## src/rtl/gray_to_color_adapter.sv

```systemverilog
// gray_to_color_adapter
//   Expands one grayscale pixel per AXI4-Stream beat into CHANNELS colour
//   channels. Three modes are available: replicate, per-channel tint gain
//   (truncating, saturating) and invert. Mode and gains are captured only on
//   an accepted start-of-frame beat (tuser=1), so every frame uses a single
//   configuration. The datapath has two registered stages and full
//   backpressure.
//
// Ports
//   clk_i, rstn_i      clock, synchronous active-low reset
//   mode_i, gain_i     requested configuration (latched on accepted tuser)
//   video_i_*          input stream, pixel in tdata[PX_WIDTH-1:0]
//   video_o_*          output stream, channel c at [c*PX_WIDTH +: PX_WIDTH]
//   active_mode_o      mode currently in effect
module gray_to_color_adapter #(
  parameter int PX_WIDTH       = 10,
  parameter int CHANNELS       = 3,
  parameter int GAIN_WIDTH     = 12,
  parameter int GAIN_FRAC      = 8,
  parameter int RX_TDATA_WIDTH = ((PX_WIDTH + 7) / 8) * 8,
  parameter int TX_TDATA_WIDTH = ((PX_WIDTH * CHANNELS + 7) / 8) * 8
) (
  input  logic                           clk_i,
  input  logic                           rstn_i,
  input  logic [1:0]                     mode_i,
  input  logic [CHANNELS*GAIN_WIDTH-1:0] gain_i,
  input  logic                           video_i_tvalid,
  input  logic [RX_TDATA_WIDTH-1:0]      video_i_tdata,
  input  logic                           video_i_tlast,
  input  logic                           video_i_tuser,
  input  logic [RX_TDATA_WIDTH/8-1:0]    video_i_tstrb,
  input  logic [RX_TDATA_WIDTH/8-1:0]    video_i_tkeep,
  input  logic                           video_i_tdest,
  input  logic                           video_i_tid,
  output logic                           video_i_tready,
  output logic                           video_o_tvalid,
  output logic [TX_TDATA_WIDTH-1:0]      video_o_tdata,
  output logic                           video_o_tlast,
  output logic                           video_o_tuser,
  output logic [TX_TDATA_WIDTH/8-1:0]    video_o_tstrb,
  output logic [TX_TDATA_WIDTH/8-1:0]    video_o_tkeep,
  output logic                           video_o_tdest,
  output logic                           video_o_tid,
  input  logic                           video_o_tready,
  output logic [1:0]                     active_mode_o
);

  localparam int PROD_W = PX_WIDTH + GAIN_WIDTH;
  localparam int GAINS_W = CHANNELS * GAIN_WIDTH;
  localparam int PRODS_W = CHANNELS * PROD_W;

  localparam logic [1:0] MODE_TINT   = 2'd1;
  localparam logic [1:0] MODE_INVERT = 2'd2;

  localparam logic [GAIN_WIDTH-1:0] GAIN_ONE = GAIN_WIDTH'(1) << GAIN_FRAC;
  localparam logic [PX_WIDTH-1:0]   PX_MAX   = '1;
  localparam logic [PROD_W-1:0]     PX_MAX_W = PROD_W'(PX_MAX);

  // Active configuration
  logic [1:0]         mode_q, mode_d;
  logic [GAINS_W-1:0] gain_q, gain_d;

  // Stage 1: pixel, sideband, mode snapshot and raw tint products
  logic                s1_valid_q, s1_valid_d;
  logic [PX_WIDTH-1:0] s1_px_q, s1_px_d;
  logic                s1_last_q, s1_last_d;
  logic                s1_user_q, s1_user_d;
  logic [1:0]          s1_mode_q, s1_mode_d;
  logic [PRODS_W-1:0]  s1_prod_q, s1_prod_d;

  // Stage 2: packed output beat
  logic                      s2_valid_q, s2_valid_d;
  logic [TX_TDATA_WIDTH-1:0] s2_data_q, s2_data_d;
  logic                      s2_last_q, s2_last_d;
  logic                      s2_user_q, s2_user_d;

  logic en;
  logic accept;
  logic cfg_load;

  // Configuration latch. The start-of-frame beat itself must already see the
  // new configuration, so stage 1 samples mode_d/gain_d rather than the flops.
  always_comb begin
    en       = !s2_valid_q || video_o_tready;
    accept   = video_i_tvalid && en;
    cfg_load = accept && video_i_tuser;
    mode_d   = mode_q;
    gain_d   = gain_q;
    if (cfg_load) begin
      mode_d = mode_i;
      gain_d = gain_i;
    end
  end

  always_comb begin
    s1_valid_d = s1_valid_q;
    s1_px_d    = s1_px_q;
    s1_last_d  = s1_last_q;
    s1_user_d  = s1_user_q;
    s1_mode_d  = s1_mode_q;
    s1_prod_d  = s1_prod_q;
    if (en) begin
      s1_valid_d = video_i_tvalid;
      s1_px_d    = video_i_tdata[PX_WIDTH-1:0];
      s1_last_d  = video_i_tlast;
      s1_user_d  = video_i_tuser;
      s1_mode_d  = mode_d;
      for (int c = 0; c < CHANNELS; c++) begin
        s1_prod_d[c*PROD_W +: PROD_W] =
          PROD_W'(video_i_tdata[PX_WIDTH-1:0]) * PROD_W'(gain_d[c*GAIN_WIDTH +: GAIN_WIDTH]);
      end
    end
  end

  always_comb begin
    logic [PROD_W-1:0]   shifted;
    logic [PX_WIDTH-1:0] ch;
    shifted    = '0;
    ch         = '0;
    s2_valid_d = s2_valid_q;
    s2_data_d  = s2_data_q;
    s2_last_d  = s2_last_q;
    s2_user_d  = s2_user_q;
    if (en) begin
      s2_valid_d = s1_valid_q;
      s2_last_d  = s1_last_q;
      s2_user_d  = s1_user_q;
      s2_data_d  = '0;
      for (int c = 0; c < CHANNELS; c++) begin
        shifted = s1_prod_q[c*PROD_W +: PROD_W] >> GAIN_FRAC;
        case (s1_mode_q)
          MODE_TINT:   ch = (shifted > PX_MAX_W) ? PX_MAX : shifted[PX_WIDTH-1:0];
          MODE_INVERT: ch = ~s1_px_q;
          default:     ch = s1_px_q;  // replicate, reserved mode 3 included
        endcase
        s2_data_d[c*PX_WIDTH +: PX_WIDTH] = ch;
      end
    end
  end

  always_ff @(posedge clk_i) begin
    if (!rstn_i) begin
      mode_q     <= '0;
      gain_q     <= {CHANNELS{GAIN_ONE}};
      s1_valid_q <= 1'b0;
      s1_px_q    <= '0;
      s1_last_q  <= 1'b0;
      s1_user_q  <= 1'b0;
      s1_mode_q  <= '0;
      s1_prod_q  <= '0;
      s2_valid_q <= 1'b0;
      s2_data_q  <= '0;
      s2_last_q  <= 1'b0;
      s2_user_q  <= 1'b0;
    end else begin
      mode_q     <= mode_d;
      gain_q     <= gain_d;
      s1_valid_q <= s1_valid_d;
      s1_px_q    <= s1_px_d;
      s1_last_q  <= s1_last_d;
      s1_user_q  <= s1_user_d;
      s1_mode_q  <= s1_mode_d;
      s1_prod_q  <= s1_prod_d;
      s2_valid_q <= s2_valid_d;
      s2_data_q  <= s2_data_d;
      s2_last_q  <= s2_last_d;
      s2_user_q  <= s2_user_d;
    end
  end

  assign video_i_tready = en;
  assign video_o_tvalid = s2_valid_q;
  assign video_o_tdata  = s2_data_q;
  assign video_o_tlast  = s2_last_q;
  assign video_o_tuser  = s2_user_q;
  assign video_o_tstrb  = '1;
  assign video_o_tkeep  = '1;
  assign video_o_tdest  = 1'b0;
  assign video_o_tid    = 1'b0;
  assign active_mode_o  = mode_q;

  // Sideband inputs and tdata padding carry no meaning for this block.
  logic unused_inputs;
  assign unused_inputs = ^{video_i_tstrb, video_i_tkeep, video_i_tdest, video_i_tid,
                           video_i_tdata};

endmodule

```

## config.mk

```make
export PLATFORM = ihp-sg13g2
export DESIGN_NAME = gray_to_color_adapter
export DESIGN_NICKNAME = d
export VERILOG_FILES = /design/src/rtl/gray_to_color_adapter.sv
export SDC_FILE = /design/constraint.sdc
export NUM_CORES = 1
export LEC_CHECK = 0
export BUFFER_PORTS_ARGS = -buffer_cell sg13g2_buf_2
export CAP_MARGIN = 30
export CORE_MARGIN = 17
export CORE_UTILIZATION = 60
export CTS_BUF_LIST = sg13g2_buf_4 sg13g2_buf_8 sg13g2_buf_16
export DETAILED_ROUTE_END_ITERATION = 6
export PLACE_DENSITY_LB_ADDON = 0.12
export SLEW_MARGIN = 5
export SYNTH_ARGS = -nofsm -noshare
export SYNTH_HDL_FRONTEND = slang
export SYNTH_SLANG_ARGS = --single-unit
```

## constraint.sdc

```tcl
create_clock -name clk_i -period 8.55 [get_ports clk_i]
set_input_delay 0 -clock clk_i [delete_from_list [all_inputs] [get_ports clk_i]]
set_output_delay 0 -clock clk_i [all_outputs]
set_load 0.005 [all_outputs]
```

### Yosys cells after proc, flatten, opt, wreduce, memory -nomap -nowiden

Cells that the tools add are included.

| word-level totals | value |
|---|---|
| register bits | 152 |
| bits of input ports | 66 |
| output and inout bits | 48 |

| cells by class | value |
|---|---|
| multiply operators | 3 |
| magnitude comparators | 3 |
| equality and inequality tests | 2 |
| mux-type cells | 8 |
| bitwise gates (word level) | 1 |
| reduce and logical (&&, ||, !) cells | 4 |

Operators with widths:

| cell | number |
|---|---|
| 10-bit by 12-bit multiplier with 22-bit output | 3 |
| 10-bit one-hot mux with 2 select lines | 3 |
| 14-bit by 10-bit greater-than comparator with 1-bit output (second input constant) | 3 |
| 36-bit 2-to-1 mux | 1 |
| 10-bit 2-to-1 mux | 3 |
| 10-bit NOT | 1 |
| 2-bit by 1-bit == test with 1-bit output (second input constant) | 1 |
| 2-bit == test (second input constant) | 1 |
| 1-bit logical AND | 2 |
| 2-bit 2-to-1 mux | 1 |
| 1-bit logical NOT | 1 |
| 1-bit logical OR | 1 |

### Longest topological paths before layout

Gate-level depths: netlist of the first run.

| logic depth | value |
|---|---|
| depth after elaboration | 6 |
| depth in mapped cells | 37 |
| depth with buffers taken out | 24 |

### Worst setup path before layout of the first run

Ideal clock, no wire load.

| timing | value |
|---|---|
| kind | reg-to-reg |
| start | reg s2_valid_q, in the netlist video_o_tvalid |
| end | reg s1_prod_q[16] |
| library setup time | 125 ps |
| arrival | 3726 ps |
| path slack | 4699 ps |
| cell stages (with the launch flop) | 33 |
| path buffers | 9 |
| clock period less this slack | 3851 ps |
| cells stage by stage | dfrbpq_1 > nor2b_2 > buf_8 > buf_16 > buf_8 > nor4_1 > o21ai_1 > buf_1 > a221oi_1 > nor2_1 > a221oi_1 > buf_2 > mux2_1 > buf_1 > and4_1 > buf_1 > a221oi_1 > nand3_1 > a221oi_1 > buf_2 > or3_1 > a221oi_1 > nor4_2 > a21o_2 > a221oi_1 > a21o_1 > buf_2 > nand2b_1 > a21oi_2 > mux2_1 > a221oi_1 > xnor2_1 > a21oi_1 |

| on the way | value |
|---|---|
| cells in the longest elaborated chain, start to end | 6 |

RTL lines:

| what | RTL line | source |
|---|---|---|
| start, declared | 72 | `logic s2_valid_q, s2_valid_d;` |
| start signal, assigned | 164 | `s2_valid_q <= s2_valid_d;` |
| 1-bit logical NOT (*) | 84 | `en = !s2_valid_q \|\| video_o_tready;` |
| 1-bit logical OR (*) | 84 |  |
| 1-bit logical AND | 85 | `accept = video_i_tvalid && en;` |
| 1-bit logical AND | 86 | `cfg_load = accept && video_i_tuser;` |
| 36-bit 2-to-1 mux | 89 | `if (cfg_load) begin` |
| 10-bit by 12-bit multiplier with 22-bit output | 110 | `PROD_W'(video_i_tdata[PX_WIDTH-1:0]) * PROD_W'(gain_d[c*GAIN_WIDTH +: GAIN_WIDTH]);` |
| end signal, assigned | 163 | `s1_prod_q <= s1_prod_d;` |
| end, declared | 69 | `logic [PRODS_W-1:0] s1_prod_q, s1_prod_d;` |

Mark *: on every way between the ends. The rest lies on a longest branch, timed or not.
A chain may end at the register's enable or synchronous reset.

### Worst setup path after layout of the first run

| timing | value |
|---|---|
| start | reg s2_valid_q, in the netlist video_o_tvalid |
| end | reg s1_prod_q[43] |

The elaborated chain is that of the path after synthesis.

==> qor.csv, run 1 <==
stage,metric,value,unit
global_routing,global_route.overflow_total,0,
sta,drv_fanout,1,
sta,final-hold-violation-count,0,
global_routing,first_global_vias,26380,
power_and_ir_drop,power_report.internal_total,2.095,mW
worst_setup_path,timing.critical_path.arrival,5870,ps
detailed_routing,final_wirelength,110.7,mm
detailed_routing,routed_wire_length_per_instance,27.04,um
cts,clock_tree.buffer_depth,3,
sta,timing.setup.tns,0,ps
synthesis,ys_warn_count,1,
cells_and_area,area_delta_synth_final,-0.03154,%
synthesis,ys_ff_latch,128,
global_routing,grt_first_pass_wirelength,173.1,mm
global_routing,metal3_usage,0.2224,
global_routing,globalRoutemetal2Util,0.3669,
power_and_ir_drop,power.static_leakage,2007,nW
worst_setup_path,critical_path_required,8810,ps
floorplanning,initial_utilization,0.6115,
floorplanning,floorplan.core_area,0.07525,sq mm
global_routing,global_routing_s_busiest_layer,Metal2,
placement,buffer_ports.inserted,89,
sta,timing_worst_slew_pin_value,619.6,ps
cts,clkSlewWorstSetupHoldPaths,30,ps
sta,setup_viol,0,
cts,clk-insertion-delay-late,400,ps
cts,number_of_h_tree_levels,5,
synthesis,syn-cell-area,0.04602,sq mm
cells_and_area,diodes,0,
power_and_ir_drop,power.clock.fraction,0.242,
power_and_ir_drop,share_comb_of_total_power,0.468,
worst_setup_path,worst_path_most_repeated_cell,buf_1,
worst_setup_path,cp_slowest_stage_delay,410,ps
synthesis,synth-seq-area-share,0.1363,
cts,cts_num_sinks,128,
run_status,violations_in_the_final_reports,fanout limit,
detailed_routing,drt_drc_violations_left,0,
sta,skew,28.00,ps
placement,place.gp.congestion,0.5452,
floorplanning,die_area,0.09668,sq mm
cells_and_area,layout.cell_area.non_filler,0.04600,sq mm
worst_setup_path,slowest_cp_cell,nand3_1,
power_and_ir_drop,vdd_ir_drop_max,3753,uV
cts,cts_resized,0,
floorplanning,row_count,72,
synthesis,number_of_cells_produced_by_synthesis,4027,
cts,number_of_buffers_created_by_cts,49,
global_routing,grtUsagemetal4,0.01230,
cells_and_area,fin_nets,4161,
cts,hold_buffers,23,
cts,tritoncts_clock_tree,built,
global_routing,total_routing_resource_utilization_after_global_routing,0.1464,
worst_setup_path,critPathCaptureType,flop,
sta,fin_crit_sh,0.6567,
floorplanning,nWellTaps,0,
sta,grt_setup_unrepaired,false,
placement,placed_area,0.04412,sq mm
worst_setup_path,type_of_the_setup_path_with_the_least_slack,flop to flop,
cells_and_area,drive_gt1_frac,0.04471,
sta,maxSlewViolCount,0,
worst_hold_path,hold_path_class,primary input to flop,
detailed_routing,number_of_iterations_in_the_first_detailed_routing_pass,5,
floorplanning,horizontal_die_dimension,310.9,um
cts,cts.root.buffer_cell,buf_8,
placement,hpwlAfterDp,90.58,mm
floorplanning,die_height,310.9,um
power_and_ir_drop,netSwitchingFraction,0.3712,
worst_setup_path,timing.critical_path.fanout_max,8,
synthesis,avgSynthCellArea,11.43,sq um
detailed_routing,num_vias,28400,
synthesis,synth_cell_types,44,
global_routing,grt_max_degree,17,
power_and_ir_drop,power_density,72.49,mW/mm^2
power_and_ir_drop,switchingPower,1.238,mW
power_and_ir_drop,power.sequential.fraction,0.291,
sta,max-slew-margin-rel,0.7529,
sta,final.min_clock_period,5615,ps
sta,max_freq,178.1,MHz
global_routing,antenna_violations_before_repair,0,
worst_setup_path,startpoint_type,flop,
detailed_routing,routed_via_density,6.939,
run_status,outcome,"complete, but fails checks",
synthesis,synth_flop_cell,dfrbpq_1,
floorplanning,io_pins,114,
detailed_routing,drtAntennaViolNets,0,
flow_run,drv.max_cap_violation_count,0,
detailed_routing,initial_drc_count,2616,
cts,post_cts.repair.setup_buffers,0,
cell type report:
| cell class | instances | area [sq um] |
|---|---|---|
| clock buffers | 49 | 1504 |
| inverters | 79 | 446.3 |
| flip-flops and latches | 128 | 6271 |
| fillers | 4381 | 29240 |
| tie cells | 140 | 1016 |
| multi-input cells | 3287 | 33420 |
| repair buffers | 410 | 3346 |
cells in the mapped netlist (all sizes together) (42+ instances only):
library cell / number / area, sq um
nand2: 552 / 4028
nand4: 136 / 1481
a221oi: 95 / 1379
nor2: 268 / 1960
nand3: 165 / 1497
nand2b: 55 / 509.8
nor2b: 61 / 557.0
a21o: 107 / 1363
inv: 79 / 446.3
xor2: 145 / 2105
or3: 42 / 535.2
o21ai: 405 / 3674
nor3: 62 / 577.0
or2: 59 / 535.2
and2: 168 / 1526
a22oi: 79 / 857.0
dfrbpq: 128 / 6271
xnor2: 339 / 4921
buf: 531 / 5866
a21oi: 397 / 3694
sequential cells by signal (all words and copies together) (netlist names):
signal / flops
s1_last_q: 1
gain_q: 36
video_o_tvalid: 1
s1_valid_q: 1
video_o_tlast: 1
s1_prod_q: 42
video_o_tdata: 30
active_mode_o: 2
s1_user_q: 1
video_o_tuser: 1
s1_px_q: 10
s1_mode_q: 2
kinds of logic (layout without fill, tap and decap cells):
group | after synthesis | after routing | share of synthesized area
AO/OA/AOI/OAI | 1083 | 1083 | 0.2383
AND/OR/NAND/NOR | 1687 | 1687 | 0.3222
other | 2 | 140 | 0.0003155
buffers and inverters | 610 | 538 | 0.1372
multiplexers | 33 | 33 | 0.01301
flip-flops | 128 | 128 | 0.1363
XOR/XNOR | 484 | 484 | 0.1527
metal layers:
layer	part of all wire	wire length, um
Metal2	0.47	52220
Metal3	0.43	47500
Metal4	0.099	10900
Metal5	0.00057	63
through the flow:
| stage | cells | power (mW) | hold WS (ps) | setup slack [ps] | util |
|---|---|---|---|---|---|
| 2_1_floorplan | 4165 | 2.239 | 110.4 | 4699 | - |
| 3_3_place_gp | 4021 | 2.447 | 177.1 | 3211 | 0.5864 |
| 3_5_place_dp | 4021 | 2.506 | 183.8 | 3059 | 0.5864 |
| 4_1_cts | 4093 | 3.322 | 0.3886 | 3051 | 0.6114 |
| 5_1_grt | 4093 | 3.550 | 60.33 | 2484 | 0.6114 |
| 6_report | 4093 | 3.335 | 39.72 | 2935 | 0.6114 |
power groups by stage:
stage	registers, mW	logic, mW	clock network (mW)
finish	0.969	1.56	0.806
global route	0.976	1.73	0.844
CTS	0.970	1.54	0.810
detailed placement	0.976	1.53	0
global placement	0.974	1.47	0
floorplan	0.956	1.28	0
critical path, delay by kind of cell (launching register included):
kind	cells	cell delay [ps]
DFF	1	220
buffers and inverters	9	1460
and+or+nand+nor	6	1060
xor gates and xnor gates	7	1150
AOI/OAI and AO/OA	10	1590
layout by cell type (no fill, tap or decap), drive strengths merged, types with 25 or more instances in the layout:
| cell | count |
|---|---|
| a21o | 107 |
| a21oi | 397 |
| a221oi | 95 |
| a22oi | 79 |
| and2 | 168 |
| and3 | 31 |
| and4 | 40 |
| buf | 436 |
| dfrbpq | 128 |
| inv | 79 |
| mux2 | 33 |
| nand2 | 552 |
| nand2b | 55 |
| nand3 | 165 |
| nand4 | 136 |
| nor2 | 268 |
| nor2b | 61 |
| nor3 | 62 |
| nor4 | 25 |
| o21ai | 405 |
| or2 | 59 |
| or3 | 42 |
| tiehi | 136 |
| xnor2 | 339 |
| xor2 | 145 |
path summary, 6_finish.rpt:
| kind | start | endpoint | slack, ps | depth (start not counted) |
|---|---|---|---|---|
| setup / recovery | video_o_tvalid | s1_prod_q[43] | 2930 | 32 |
| hold / removal | gain_i[29] | gain_q[29] | 40 | 3 |
| setup reg to reg | video_o_tvalid | s1_prod_q[43] | 2930 | 32 |
| hold reg to reg | video_o_tlast | video_o_tlast | 290 | 2 |
No activity file was read; power rests on OpenSTA's default activity.
==> run 2: changes to the inputs <==
==> constraint.sdc (replaced) <==
create_clock -name clk_i -period 4.64 [get_ports clk_i]
set_input_delay 0 -clock clk_i [delete_from_list [all_inputs] [get_ports clk_i]]
set_output_delay 0 -clock clk_i [all_outputs]
set_load 0.005 [all_outputs]
==> run 2 against run 1 <==
  * The flow still finishes with violations (fanout limit)
  * Sequential power increased by 84%
  * Maximum frequency increased by 28%
  * Clock skew decreased by 3.9 ps
  * Routed wire length increased by 2.9%
  * Highest routed layer unchanged
  * Register-to-register slack got worse by 2700 ps
  * Critical path depth decreased by 3
  * Utilization increased by 1.9 points
  * Cell area increased by 3.1%
  * Count of clock-buffer cells in the layout unchanged
  * Non-clock buffer count increased by 158
==> qor.csv, run 2 (same netlist as run 1, synthesis figures left out) <==
stage,metric,value,unit,change
run_status,outcome,"complete, but fails checks",,unchanged
run_status,violations_in_the_final_reports,fanout limit,,unchanged
sta,timing_worst_slew_pin_value,397.5,ps,was 619.6 ps
worst_setup_path,startpoint_type,flop,,unchanged
placement,pre_cts_ws,45.01,ps,was 3059 ps
cells_and_area,fillers,4288,,"was 4,381"
global_routing,global_route.overflow_total,0,,unchanged
worst_setup_path,worst_r2r_path_depth,29,,was 32
cells_and_area,register_bank_with_the_most_flops,s1_prod_q,,unchanged
worst_hold_path,hold_path_class,primary input to flop,,unchanged
worst_setup_path,ff2ff_setup_slack,240,ps,was 2930 ps
cts,cts_num_sinks,128,,unchanged
floorplanning,io_pins,114,,unchanged
global_routing,antenna_violations_before_repair,0,,unchanged
placement,buffer_ports.inserted,89,,unchanged
worst_setup_path,rr_startpoint,video_o_tvalid,,unchanged
sta,max-slew-margin-rel,0.8415,,was 0.7529
worst_setup_path,crit-reg2reg-capture,s1_prod_q[16],,was s1_prod_q[43]
floorplanning,nWellTaps,0,,unchanged
cts,clkSlewWorstSetupHoldPaths,30,ps,about the same
sta,skew,24.06,ps,was 28.00 ps
cells_and_area,area_delta_synth_final,3.107,%,was -0.03154%
placement,hpwlAfterDp,92.74,mm,was 90.58 mm
global_routing,first_global_vias,26520,,"was 26,380"
floorplanning,floorplan.core_area,0.07525,sq mm,unchanged
worst_setup_path,type_of_the_setup_path_with_the_least_slack,flop to flop,,unchanged
cells_and_area,fin_nets,4319,,"was 4,161"
sta,drv_fanout,1,,unchanged
global_routing,total_routing_resource_utilization_after_global_routing,0.1495,,was 0.1464
cells_and_area,most_frequent_standard_cell_in_the_layout_excluding_fill_and_tap_cells,nand2_1,,unchanged
worst_setup_path,slowest_cp_cell,xor2_1,,was nand3_1
cts,clock_tree.buffer_depth,3,,unchanged
cells_and_area,layout.cells.most_common_list,"nand2_1, o21ai_1, buf_1, a21oi_1, xnor2_1",,"was nand2_1, o21ai_1, a21oi_1, xnor2_1, buf_1"
cells_and_area,layout.core_utilization,0.6305,,was 0.6114
worst_setup_path,critPathCaptureType,flop,,unchanged
power_and_ir_drop,power.static_leakage,1937,nW,was 2007 nW
detailed_routing,drt_drc_violations_left,0,,unchanged
flow_run,drv.max_cap_violation_count,0,,unchanged
cts,number_of_h_tree_levels,5,,unchanged
worst_hold_path,timing.hold.worst.start,gain_i[18],,was gain_i[29]
worst_setup_path,cp_slowest_stage_delay,280,ps,was 410 ps
floorplanning,initial_utilization,0.6115,,unchanged
detailed_routing,routed_wire_length_per_instance,26.78,um,was 27.04 um
sta,fin_crit_sh,0.9483,,was 0.6567
floorplanning,row_count,72,,unchanged
sta,final-hold-violation-count,0,,unchanged
cells_and_area,diodes,0,,unchanged
sta,post-route-worst-setup-slack,240.0,ps,was 2935 ps
detailed_routing,number_of_iterations_in_the_first_detailed_routing_pass,5,,unchanged
power_and_ir_drop,power_density,132.2,mW/mm^2,was 72.49 mW/mm^2
detailed_routing,final_wirelength,113.8,mm,was 110.7 mm
floorplanning,die_area,0.09668,sq mm,unchanged
floorplanning,horizontal_die_dimension,310.9,um,unchanged
power_and_ir_drop,vdd_ir_drop_max,4635,uV,was 3753 uV
sta,setup_viol,0,,unchanged
sta,max_freq,227.3,MHz,was 178.1 MHz
cts,number_of_buffers_created_by_cts,49,,unchanged
cts,tritoncts_clock_tree,built,,unchanged
global_routing,grt_first_pass_wirelength,176.3,mm,was 173.1 mm
worst_setup_path,timing.critical_path.fanout_max,8,,unchanged
placement,place.gp.congestion,0.5405,,was 0.5452
worst_setup_path,critical_path_required,4880,ps,was 8810 ps
cts,clk-insertion-delay-late,390,ps,was 400 ps
sta,maxSlewViolCount,0,,unchanged
global_routing,grt_max_degree,17,,unchanged
cells_and_area,max_ffs_per_register,42,,unchanged
cells_and_area,drive_gt1_frac,0.06140,,was 0.04471
sta,final.min_clock_period,4400,ps,was 5615 ps
cts,cts.root.buffer_cell,buf_8,,unchanged
detailed_routing,num_vias,29270,,"was 28,400"
worst_setup_path,timing.critical_path.arrival,4640,ps,was 5870 ps
worst_setup_path,worst_path_most_repeated_cell,a221oi_1,,was buf_1
detailed_routing,drtAntennaViolNets,0,,unchanged
sta,timing.setup.tns,0,ps,unchanged
floorplanning,die_height,310.9,um,unchanged
worst_hold_path,min_delay_path_depth,4,,was 3
worst_hold_path,timing.hold.worst_endpoint,gain_q[18],,was gain_q[29]
detailed_routing,initial_drc_count,2817,,"was 2,616"
detailed_routing,routed_via_density,6.886,,was 6.939
-- run 2: cell types whose count changed in the layout (fill, tap and decap cells not counted), sizes merged --
cell / change
buf: +164
dlygate4sd3: -6
-- run 2: critical path: cells and delay by family, from the launching register on --
| kind | cells | cell delay [ps] |
|---|---|---|
| xor+xnor | 5 | 950 |
| simple gates | 6 | 750 |
| compound gates | 11 | 1480 |
| flops | 1 | 200 |
| buf+inv | 6 | 710 |
| mux | 1 | 190 |
-- run 2: layer usage --
layer   up-vias  global-route usage  wire (um)
Metal5        -                   0        239
Metal4       45             0.01549      11950
Metal3     1781              0.2237      47870
Metal2    13340              0.3764      53790
Metal1    14110                   -          -
-- run 2: through the flow --
stage	power [mW]	cells	hold WS [ps]	cell area [sq um]
floorplan	4.125	4165	110.4	47020
global placement	4.542	4100	175.9	44930
detailed placement	4.655	4100	180.3	44930
CTS	6.169	4166	4.401	46710
global route	6.663	4251	34.33	47450
finish	6.273	4251	30.68	47450
-- run 2: area by class of cell --
| class | count | area, sq um | share of cell area |
|---|---|---|---|
| Multi-Input combinational cell | 3287 | 33470 | 0.7054 |
| Sequential cell | 128 | 6271 | 0.1322 |
| Timing Repair Buffer | 568 | 4741 | 0.09992 |
| Clock buffer | 49 | 1504 | 0.03170 |
| Tie cell | 140 | 1016 | 0.02141 |
| Inverter | 79 | 446.3 | 0.009407 |
-- run 2: power breakdown --
group	internal [mW]	total (mW)	switching, mW
Sequential	1.72	1.78	0.0683
Clock	1.02	1.50	0.476
Combinational	1.19	2.99	1.80
-- run 2: timing repair --
action / in CTS / in global routing
setup buffers: 0 / 85
hold buffers: 17 / 0
resized for setup: 0 / 21
endpoints found under the setup margin: 0 / 18
endpoints found under the hold margin: 18 / 0
-- run 2: how the worst max path moves through the flow --
stage	start	end	cells after the start
floorplan	video_o_tvalid	s1_prod_q[16]	32
global placement	video_i_tvalid	s1_prod_q[64]	26
detailed placement	video_i_tvalid	s1_prod_q[64]	28
CTS	video_o_tvalid	s1_prod_q[64]	25
global route	video_o_tvalid	s1_prod_q[16]	29
finish	video_o_tvalid	s1_prod_q[16]	29
==> run 3: changes to the inputs <==
--- a/config.mk
+++ b/config.mk
@@ -5,10 +5,11 @@
 export SDC_FILE = /design/constraint.sdc
 export NUM_CORES = 1
 export LEC_CHECK = 0
+export ABC_AREA = 1
 export BUFFER_PORTS_ARGS = -buffer_cell sg13g2_buf_2
 export CAP_MARGIN = 30
 export CORE_MARGIN = 17
-export CORE_UTILIZATION = 60
+export CORE_UTILIZATION = 59
 export CTS_BUF_LIST = sg13g2_buf_4 sg13g2_buf_8 sg13g2_buf_16
 export DETAILED_ROUTE_END_ITERATION = 6
 export PLACE_DENSITY_LB_ADDON = 0.12
==> run 3 against run 2 <==
  * The run still ends with fanout limit unresolved
  * Total power is 20% higher
  * Utilization rose by 2.4 points
  * Critical path depth increased by 10
  * Via count shrank 34%
  * Die area is 22% lower
  * Cell area fell by 23%
  * Highest routed layer unchanged
==> qor.csv, run 3 <==
stage,metric,value,unit,change
run_status,outcome,"complete, but fails checks",,unchanged
run_status,violations_in_the_final_reports,fanout limit,,unchanged
cells_and_area,fin_nets,3430,,"was 4,319"
cts,number_of_h_tree_levels,5,,unchanged
detailed_routing,routed_wire_length_per_instance,20.97,um,was 26.78 um
cts,cts.root.buffer_cell,buf_8,,unchanged
worst_setup_path,type_of_the_setup_path_with_the_least_slack,flop to flop,,unchanged
global_routing,grt_max_degree,17,,unchanged
detailed_routing,final_wirelength,70.49,mm,was 113.8 mm
placement,place.gp.congestion,0.4802,,was 0.5405
floorplanning,nWellTaps,0,,unchanged
global_routing,antenna_violations_before_repair,0,,unchanged
worst_setup_path,cp_slowest_stage_delay,250,ps,was 280 ps
sta,final-hold-violation-count,0,,unchanged
power_and_ir_drop,power_density,205.3,mW/mm^2,was 132.2 mW/mm^2
detailed_routing,routed_via_density,5.729,,was 6.886
worst_setup_path,critPathCaptureType,flop,,unchanged
cts,number_of_buffers_created_by_cts,49,,unchanged
worst_setup_path,crit-reg2reg-capture,s1_prod_q[64],,was s1_prod_q[16]
worst_setup_path,startpoint_type,flop,,unchanged
synthesis,avgSynthCellArea,11.03,sq um,was 11.43 sq um
synthesis,synth_top_cells_by_count,"nand2_1, nor2_1, inv_1, nand3_1, xor2_1",,"was nand2_1, o21ai_1, a21oi_1, xnor2_1, buf_1"
global_routing,global_route.overflow_total,0,,unchanged
sta,max_freq,252.8,MHz,was 227.3 MHz
worst_setup_path,slowest_cp_cell,nand3_1,,was xor2_1
sta,final.min_clock_period,3956,ps,was 4400 ps
detailed_routing,number_of_iterations_in_the_first_detailed_routing_pass,5,,unchanged
worst_setup_path,worst_r2r_path_depth,39,,was 29
detailed_routing,num_vias,19260,,"was 29,270"
worst_hold_path,hold_path_class,primary input to flop,,unchanged
synthesis,synth.top_cell.area_share,0.1849,,was 0.1363
sta,fin_crit_sh,0.8526,,was 0.9483
placement,buffer_ports.inserted,89,,unchanged
cts,clkSlewWorstSetupHoldPaths,30,ps,about the same
synthesis,synth_flop_cell,dfrbpq_1,,unchanged
floorplanning,io_pins,114,,unchanged
sta,max-slew-margin-rel,0.7639,,was 0.8415
synthesis,yosys.area.top_type,dfrbpq_1,,unchanged
sta,timing.setup.tns,0,ps,unchanged
cts,clock_tree.buffer_depth,3,,unchanged
worst_setup_path,timing.critical_path.arrival,4210,ps,was 4640 ps
cts,post_cts.repair.setup_buffers,0,,unchanged
cells_and_area,layout.cell_area.non_filler,0.03665,sq mm,was 0.04745 sq mm
sta,grt_setup_unrepaired,false,,
detailed_routing,metal3RoutedLength,27.14,mm,was 47.87 mm
worst_setup_path,worstPathBufferInverterCount,4,,was 6
floorplanning,die_height,273.8,um,was 310.9 um
worst_setup_path,worst_path_most_repeated_cell,nand2_2,,was a221oi_1
flow_run,drv.max_cap_violation_count,0,,unchanged
power_and_ir_drop,vdd_ir_drop_max,5994,uV,was 4635 uV
worst_hold_path,timing.hold.worst.start,gain_i[1],,was gain_i[18]
placement,placed_area,0.03485,sq mm,was 0.04493 sq mm
power_and_ir_drop,power.static_leakage,1381,nW,was 1937 nW
synthesis,synth-seq-area-share,0.1849,,was 0.1363
synthesis,synth_area_leaders,"dfrbpq_1, nand2_1, xor2_1",,"was dfrbpq_1, xnor2_1, nand2_1"
cts,clk-insertion-delay-late,380,ps,was 390 ps
global_routing,first_global_vias,17700,,"was 26,520"
sta,maxSlewViolCount,0,,unchanged
cells_and_area,most_frequent_standard_cell_in_the_layout_excluding_fill_and_tap_cells,nand2_1,,unchanged
cells_and_area,diodes,0,,unchanged
synthesis,synth_cell_types,35,,was 44
placement,hpwlAfterDp,58.17,mm,was 92.74 mm
sta,drv_fanout,1,,unchanged
detailed_routing,drtAntennaViolNets,0,,unchanged
detailed_routing,drt_drc_violations_left,0,,unchanged
synthesis,number_of_cells_produced_by_synthesis,3075,,"was 4,027"
sta,setup_viol,0,,unchanged
worst_setup_path,timing.critical_path.fanout_max,8,,unchanged
floorplanning,row_count,62,,was 72
cts,cts_num_sinks,128,,unchanged
floorplanning,initial_utilization,0.6055,,was 0.6115
synthesis,most_frequent_cell_after_synthesis,nand2_1,,unchanged
synthesis,syn-cell-area,0.03392,sq mm,was 0.04602 sq mm
sta,skew,17.31,ps,was 24.06 ps
worst_hold_path,min_delay_path_depth,3,,was 4
global_routing,grt_first_pass_wirelength,111.2,mm,was 176.3 mm
synthesis,ys_ff_latch,128,,unchanged
cells_and_area,layout.cells.most_common_list,"nand2_1, nor2_1, inv_1, nand3_1, xor2_1",,"was nand2_1, o21ai_1, buf_1, a21oi_1, xnor2_1"
worst_setup_path,ff2ff_setup_slack,680,ps,was 240 ps
cells_and_area,register_bank_with_the_most_flops,s1_prod_q,,unchanged
global_routing,total_routing_resource_utilization_after_global_routing,0.1202,,was 0.1495
cells_and_area,area_delta_synth_final,8.056,%,was 3.107%
detailed_routing,initial_drc_count,1227,,"was 2,817"
detailed_routing,metal4WireLength,4.560,mm,was 11.95 mm
cells_and_area,drive_gt1_frac,0.09518,,was 0.06140
worst_setup_path,critical_path_required,4900,ps,was 4880 ps
sta,timing_worst_slew_pin_value,592.1,ps,was 397.5 ps
floorplanning,horizontal_die_dimension,273.8,um,was 310.9 um
floorplanning,die_area,0.07495,sq mm,was 0.09668 sq mm
worst_setup_path,timing.critical_path.max_delay_family,simple AND/OR/NAND/NOR gates,,was compound AO/OA/AOI/OAI gates
floorplanning,floorplan.core_area,0.05602,sq mm,was 0.07525 sq mm
placement,pre_cts_ws,756.5,ps,was 45.01 ps
cts,tritoncts_clock_tree,built,,unchanged
worst_setup_path,rr_startpoint,video_o_tvalid,,unchanged
synthesis,ys_warn_count,1,,unchanged
cells_and_area,fillers,3108,,"was 4,288"
cells_and_area,max_ffs_per_register,42,,unchanged
sta,post-route-worst-setup-slack,683.8,ps,was 240.0 ps
detailed_routing,wirelength_metal2,38.74,mm,was 53.79 mm
worst_hold_path,timing.hold.worst_endpoint,gain_q[1],,was gain_q[18]
-- run 3: cell count changes in the layout (fill, tap and decap cells not counted), moves of 64 or more --
cell / previous run / this run
and2_1: 166 / 46
a21o_1: 104 / 30
nand3_1: 165 / 231
xnor2_1: 339 / 206
a21oi_1: 380 / 194
nand2_2: 9 / 98
nand2b_1: 53 / 117
nor2_1: 262 / 412
buf_1: 397 / 141
a221oi_1: 95 / 0
xor2_1: 145 / 229
inv_1: 76 / 288
o21ai_1: 405 / 195
nand4_1: 136 / 4
-- run 3: how the worst max path moves through the flow --
stage | slack (ps) | cells past startpoint | endpoint | startpoint
after global placement | 870 | 33 | s1_prod_q[20] | video_o_tvalid
after detailed placement | 760 | 39 | s1_prod_q[64] | video_o_tvalid
after floorplan | 1580 | 29 | s1_prod_q[63] | video_o_tvalid
after CTS | 780 | 39 | s1_prod_q[64] | video_o_tvalid
final | 680 | 39 | s1_prod_q[64] | video_o_tvalid
after global routing | 340 | 39 | s1_prod_q[64] | video_o_tvalid
-- run 3: layout make-up --
| class | instances | area [sq um] | share of cell area |
|---|---|---|---|
| multi-input combinational | 2495 | 24040 | 0.6560 |
| clock buffer | 49 | 1504 | 0.04104 |
| sequential | 128 | 6271 | 0.1711 |
| tie | 140 | 1016 | 0.02772 |
| timing repair buffer | 252 | 2166 | 0.05911 |
| inverter | 298 | 1651 | 0.04505 |
-- run 3: cell families after synthesis --
family	count (synthesis)	synth area share
AO/OA/AOI/OAI	482	0.1366
buffers and inverters	450	0.1059
AND/OR/NAND/NOR	1578	0.3861
other	2	0.0004279
XOR/XNOR	435	0.1862
flip-flops	128	0.1849
-- run 3: metal layers --
layer | up-vias | global-route usage | part of all wire
Metal2 | 8390 | 0.3217 | 0.55
Metal4 | 6 | 0.006350 | 0.065
Metal3 | 637 | 0.1699 | 0.38
Metal5 | - | 0 | 0.00077
Metal1 | 10230 | - | -
-- run 3: tightest hold or removal path, cell delays in order --
cell     delay, ps
buf_2           60
o21ai_1        180
nor2_1          80
-- run 3: repair_timing --
action                                 4_1_cts  5_1_grt
gates resized for setup                      0        0
endpoints found under the hold margin       28        0
hold buffers                                18        0
-- run 3: metrics by stage --
step                cells  utilization  hold WS [ps]  power [mW]
floorplan            3213            -         141.0       5.297
global placement     3295       0.6222         209.5       5.842
detailed placement   3295       0.6222         211.0       5.995
CTS                  3362       0.6543         20.90       7.522
global route         3362       0.6543         41.24       8.073
finish               3362       0.6543         27.33       7.523
-- run 3: where the power goes --
part	total, mW	switching, mW	internal (mW)
logic	4.17	2.43	1.73
clock network	1.50	0.473	1.02
registers	1.86	0.0696	1.79
total	7.52	2.97	4.55
